<file path="src/rtl/kmap_input_sequencer.sv">
// Input stage for the 3-input K-map consumer: synchronises and debounces board inputs and steps
// X,Y,Z through all 8 combinations. Define SEQ_GRAY_EN to walk the combinations in Gray order.
module kmap_input_sequencer #(
    parameter int DWELL_CYC = 12_000_000,
    parameter int DB_CYC    = 120_000
) (
    input  logic       clk,
    input  logic       rst_n,
    input  logic [1:0] mode,
    input  logic       btn_step,
    input  logic       sw_x,
    input  logic       sw_y,
    input  logic       sw_z,
    output logic       X,
    output logic       Y,
    output logic       Z,
    output logic [2:0] idx,
    output logic       step_p,
    output logic       wrap_p
);

    localparam int DWW = $clog2(DWELL_CYC);
    localparam int DBW = $clog2(DB_CYC + 1);

    typedef enum logic [1:0] {
        ST_MAN    = 2'b00,
        ST_AUTO   = 2'b01,
        ST_PASS   = 2'b10,
        ST_FREEZE = 2'b11
    } state_t;

    logic           btn_s1, btn_s2;
    logic [2:0]     sw_s1, sw_s2;
    logic [DBW-1:0] db_cnt;
    logic           db_level, db_level_d;
    logic [DWW-1:0] dwell_cnt;
    logic [DWW-1:0] dwell_base;
    state_t         state, prev_state;
    logic           step_req, entering_auto, dwell_done, advance;
    logic [2:0]     next_idx;

    function automatic logic [2:0] seq_map(input logic [2:0] i);
`ifdef SEQ_GRAY_EN
        return i ^ (i >> 1);
`else
        return i;
`endif
    endfunction

    // NOTE: sequential state uses non-blocking assignments so every flop samples pre-edge values.
    always_ff @(posedge clk) begin
        if (!rst_n) begin
            btn_s1     <= 1'b0;
            btn_s2     <= 1'b0;
            sw_s1      <= 3'b000;
            sw_s2      <= 3'b000;
            db_cnt     <= '0;
            db_level   <= 1'b0;
            db_level_d <= 1'b0;
        end else begin
            btn_s1     <= btn_step;
            btn_s2     <= btn_s1;
            sw_s1      <= {sw_x, sw_y, sw_z};
            sw_s2      <= sw_s1;
            db_level_d <= db_level;
            // A level is accepted only after DB_CYC consecutive mismatching samples.
            if (btn_s2 == db_level) begin
                db_cnt <= '0;
            end else if (db_cnt == DBW'(DB_CYC - 1)) begin
                db_level <= btn_s2;
                db_cnt   <= '0;
            end else begin
                db_cnt <= db_cnt + DBW'(1);
            end
        end
    end

    // Mode is a slow board setting and is decoded directly without synchronisation.
    assign state         = state_t'(mode);
    assign step_req      = db_level & ~db_level_d;
    assign entering_auto = (state == ST_AUTO) && (prev_state != ST_AUTO);
    assign dwell_base    = entering_auto ? '0 : dwell_cnt;
    assign dwell_done    = (dwell_base == DWW'(DWELL_CYC - 1));
    assign next_idx      = idx + 3'd1;

    // NOTE: every always_comb output gets a default first so no latch can be inferred.
    always_comb begin
        advance = 1'b0;
        case (state)
            ST_MAN:  advance = step_req;
            ST_AUTO: advance = step_req || dwell_done;
            default: advance = 1'b0;
        endcase
    end

    always_ff @(posedge clk) begin
        if (!rst_n) begin
            prev_state <= ST_MAN;
            idx        <= 3'd0;
            {X, Y, Z}  <= 3'b000;
            step_p     <= 1'b0;
            wrap_p     <= 1'b0;
            dwell_cnt  <= '0;
        end else begin
            prev_state <= state;
            step_p     <= advance;
            wrap_p     <= advance && (idx == 3'd7);
            if (advance) begin
                idx <= next_idx;
            end
            // Outputs follow the post-advance index on the same edge.
            case (state)
                ST_MAN: begin
                    {X, Y, Z} <= seq_map(advance ? next_idx : idx);
                end
                ST_AUTO: begin
                    {X, Y, Z} <= seq_map(advance ? next_idx : idx);
                    dwell_cnt <= advance ? '0 : dwell_base + DWW'(1);
                end
                ST_PASS: begin
                    {X, Y, Z} <= sw_s2;
                end
                default: begin
                    // Freeze: index, outputs and dwell count all hold.
                end
            endcase
        end
    end

endmodule

</file>
<file path="config.mk">
export PLATFORM = ihp-sg13g2
export DESIGN_NAME = kmap_input_sequencer
export DESIGN_NICKNAME = d
export VERILOG_FILES = /design/src/rtl/kmap_input_sequencer.sv
export SDC_FILE = /design/constraint.sdc
export NUM_CORES = 1
export LEC_CHECK = 0
export BUFFER_PORTS_ARGS = -buffer_cell sg13g2_buf_2
export CORE_ASPECT_RATIO = 1.2
export CORE_MARGIN = 17
export CORE_UTILIZATION = 29
export DETAILED_ROUTE_END_ITERATION = 6
export GPL_TIMING_DRIVEN = 0
export SETUP_SLACK_MARGIN = 0.5
export SKIP_LAST_GASP = 1
export SYNTH_ARGS = -nofsm -noshare
export SYNTH_HDL_FRONTEND = slang
export SYNTH_SLANG_ARGS = --single-unit
</file>
<file path="constraint.sdc">
create_clock -name clk -period 3.9 [get_ports clk]
set_clock_uncertainty 0.2 [all_clocks]
set_input_delay 0.78 -clock clk [delete_from_list [all_inputs] [get_ports clk]]
set_output_delay 0.78 -clock clk [all_outputs]
set_load 0.02 [all_outputs]
</file>
==> impl_metrics.env <==
export IMPL_outcome="complete, but fails checks"
export IMPL_violations="max-fanout violations"
export IMPL_ys_top_cells_by_area="dfrbpq_1, nor2_1, o21ai_1"
export IMPL_hold_path_class="reg2reg"
export IMPL_grt_pass1_wl_um=16420
export IMPL_min_period_ps=2597
export IMPL_drv_fanout=1
export IMPL_routabilityCongestion=0.4757
export IMPL_max_freq_ghz=0.3850
export IMPL_metal3_usage_pct=7.011
export IMPL_fin_crit_sh_pct=66.60
export IMPL_layout_nets=466
export IMPL_viasPerCell=5.845
export IMPL_synth_seq_cells=61
export IMPL_clk_latency_ps=290
export IMPL_netlist_area_mm2=0.005761
export IMPL_antenna_cells=0
export IMPL_final_core_util_pct=36.88
export IMPL_grt_usage_pct=4.672
export IMPL_drt_first_pass_iters=4
export IMPL_leakage_nw=801.3
export IMPL_synth_top_area_share_pct=51.88
export IMPL_drtIter0Drc=224
export IMPL_drc=0
export IMPL_yosysSeqAreaShare_pct=51.88
export IMPL_wl_um=9948
export IMPL_cts_path_max_buffers=2
export IMPL_crit_chain="buf_2, nand2b_1, buf_4, buf_1, o21ai_1, nor4_2, nor3_1, buf_4, buf_1, a21oi_1, o21ai_1"
export IMPL_finalMaxSlewViolations=0
export IMPL_avgSynthCellArea_um2=16.14
export IMPL_ir_drop_uv=1971
export IMPL_ys_warn_count=1
export IMPL_place_area_mm2=0.006381
export IMPL_busiest_layer="Metal2"
export IMPL_setup_violations_final=0
export IMPL_cts_buffers=17
export IMPL_critPathTopFamily="buffers and inverters"
export IMPL_taps=0
export IMPL_worst_path_largest_cell_delay_ps=380
export IMPL_area_growth_pct=24.06
export IMPL_initial_core_util_pct=29.73
export IMPL_h_tree_depth=4
export IMPL_dp_hpwl_um=7424
export IMPL_wl_metal2_um=5677
export IMPL_reg2reg_slack_ps=1810
export IMPL_cts_tree="done"
export IMPL_worstSetupPathType="in2reg"
export IMPL_grt_use_metal2_pct=12.18
export IMPL_antenna_found_initial=0
export IMPL_power_density_mw_per_mm2=245.1
export IMPL_clk_pin_slew_ps=30
export IMPL_num_vias=2683
export IMPL_finalPower_mw=1.752
export IMPL_syn_inst=357
export IMPL_cts_root_buffer="buf_8"
export IMPL_path_max_fanout=8
export IMPL_cp_required_ps=3860
export IMPL_post_cts_resized=0
export IMPL_routedWlPerCell_um=21.67
export IMPL_cp_arrival_ps=2560
export IMPL_clock_sinks=61
export IMPL_pin_count=16
export IMPL_crit_buf_inv=5
export IMPL_tns_ps=0
export IMPL_die_y_um=188.4
export IMPL_relSlewSlack_pct=83.77
export IMPL_wl_metal3_um=4040
export IMPL_wl_metal4_um=231
export IMPL_rows=40
export IMPL_final_area_mm2=0.007147
export IMPL_postCtsHoldBufs=0
export IMPL_ant_nets=0
export IMPL_maxCapViolCount=0
export IMPL_crit_slowest_cell="o21ai_1"
export IMPL_grtUsagemetal4_pct=0.02913
export IMPL_die_area_mm2=0.03064
export IMPL_grt_max_degree=17
export IMPL_worst_pin_slew_ps=406.8
export IMPL_layout_setup_ws_ps=1303
export IMPL_portBuffers=14
export IMPL_start_kind="input port"
export IMPL_synthDistinctLibCells=31
export IMPL_rsz0062_at_grt="no"
export IMPL_grt_overflow_total=0
export IMPL_hold_viol=0
export IMPL_coreArea_mm2=0.01938
export IMPL_grt_pass1_vias=2675
export IMPL_drive_gt1_share_pct=8.279
export IMPL_die_w_um=162.7
export IMPL_synth_top_cell_by_area="dfrbpq_1"
export IMPL_cts_setup_buffers=0
export IMPL_end_kind="flip-flop"
export IMPL_dpl_worst_slack_ps=1038
-- cells by family (layout without fill, tap and decap cells) --
kind of cell	count (synthesis)	after routing	synth area share, %
buffers and inverters	26	68	3.024
XOR/XNOR	20	20	5.040
multiplexers	4	4	1.260
flip-flops	61	61	51.88
AND/OR/NAND/NOR	190	190	29.54
other	1	61	0.1260
AO/OA/AOI/OAI	55	55	9.131
-- state kept, by name, summed over array words and instances, names as in the netlist --
| name | cells |
|---|---|
| wrap_p | 1 |
| prev_state | 2 |
| step_p | 1 |
| X | 1 |
| btn_s2 | 1 |
| db_level_d | 1 |
| db_cnt | 17 |
| dwell_cnt | 24 |
| btn_s1 | 1 |
| sw_s1 | 3 |
| Y | 1 |
| db_level | 1 |
| Z | 1 |
| sw_s2 | 3 |
| idx | 3 |
-- final timing paths --
check	startpoint	end	cells after the start
hold reg to reg	sw_s1[2]	sw_s2[2]	1
setup / recovery	mode[1]	dwell_cnt[20]	11
setup reg to reg	dwell_cnt[0]	dwell_cnt[7]	8
hold / removal	sw_s1[2]	sw_s2[2]	1
-- layer usage --
layer | share of wire [%] | up-vias
Metal1 | - | 1429
Metal3 | 41 | 55
Metal2 | 57 | 1199
Metal5 | 0 | -
Metal4 | 2.3 | 0
-- worst reg2reg max path: stages, from the launching register on --
cell,delay (ps)
dfrbpq_1,250
and3_1,200
nand4_1,350
nor4_2,330
buf_2,190
buf_1,190
nor3_1,90
o21ai_1,90
a21oi_1,70
-- through the flow --
step	hold slack, ps	cells
after floorplan	49.03	417
after global placement	52.01	431
after detailed placement	52.33	439
after CTS	58.03	459
after global routing	61.59	459
final	59.22	459
-- power by group --
| group | internal [mW] | switching [mW] |
|---|---|---|
| Clock | 0.615 | 0.229 |
| Combinational | 0.0148 | 0.0312 |
| Sequential | 0.858 | 0.00326 |
| Total | 1.49 | 0.263 |
-- layout make-up --
class                   instances  area [um^2]
multi-input cells             269         2591
flip-flops and latches         61         2988
repair buffers                 22        185.1
fillers                      1225        12230
clock buffers                  17        749.3
plain buffers                   8        76.20
tie cells                      61        442.7
inverters                      18        97.98
clock inverters                 3        16.33
-- synthesized netlist by cell type --
| cell | instances |
|---|---|
| buf_4 | 2 |
| nand4_1 | 20 |
| a21o_1 | 4 |
| and3_1 | 3 |
| nand2b_1 | 5 |
| or2_1 | 2 |
| buf_1 | 4 |
| nand3_1 | 21 |
| mux2_1 | 4 |
| nor2b_2 | 1 |
| dfrbpq_1 | 61 |
| nand3b_1 | 2 |
| nor3_1 | 16 |
| or4_1 | 2 |
| nor2b_1 | 6 |
| nand2_1 | 33 |
| xnor2_1 | 8 |
| and2_1 | 21 |
| nor4_1 | 6 |
| nor4_2 | 2 |
| o21ai_1 | 27 |
| a22oi_1 | 4 |
| xor2_1 | 12 |
| and4_1 | 1 |
| nor2_1 | 46 |
| a221oi_1 | 1 |
| buf_2 | 2 |
| or3_1 | 3 |
| a21oi_1 | 19 |
| tiehi | 1 |
| inv_1 | 18 |
-- cell usage in the layout (no fill, tap or decap) --
cell	Yosys	layout
nand2_1	33	33
buf_2	2	16
and2_1	21	21
buf_16	0	16
nand4_1	20	20
or4_1	2	2
nor2b_2	1	1
or2_1	2	2
a22oi_1	4	4
a21o_1	4	4
a221oi_1	1	1
tiehi	1	61
and3_1	3	3
and4_1	1	1
nor2b_1	6	6
dfrbpq_1	61	61
buf_1	4	12
buf_4	2	2
nand2b_1	5	5
nand3_1	21	21
or3_1	3	3
xor2_1	12	12
nor4_1	6	6
inv_1	18	21
o21ai_1	27	27
buf_8	0	1
mux2_1	4	4
nor4_2	2	2
nor2_1	46	46
a21oi_1	19	19
xnor2_1	8	8
nand3b_1	2	2
nor3_1	16	16
Power figures use the tool's default switching activity.
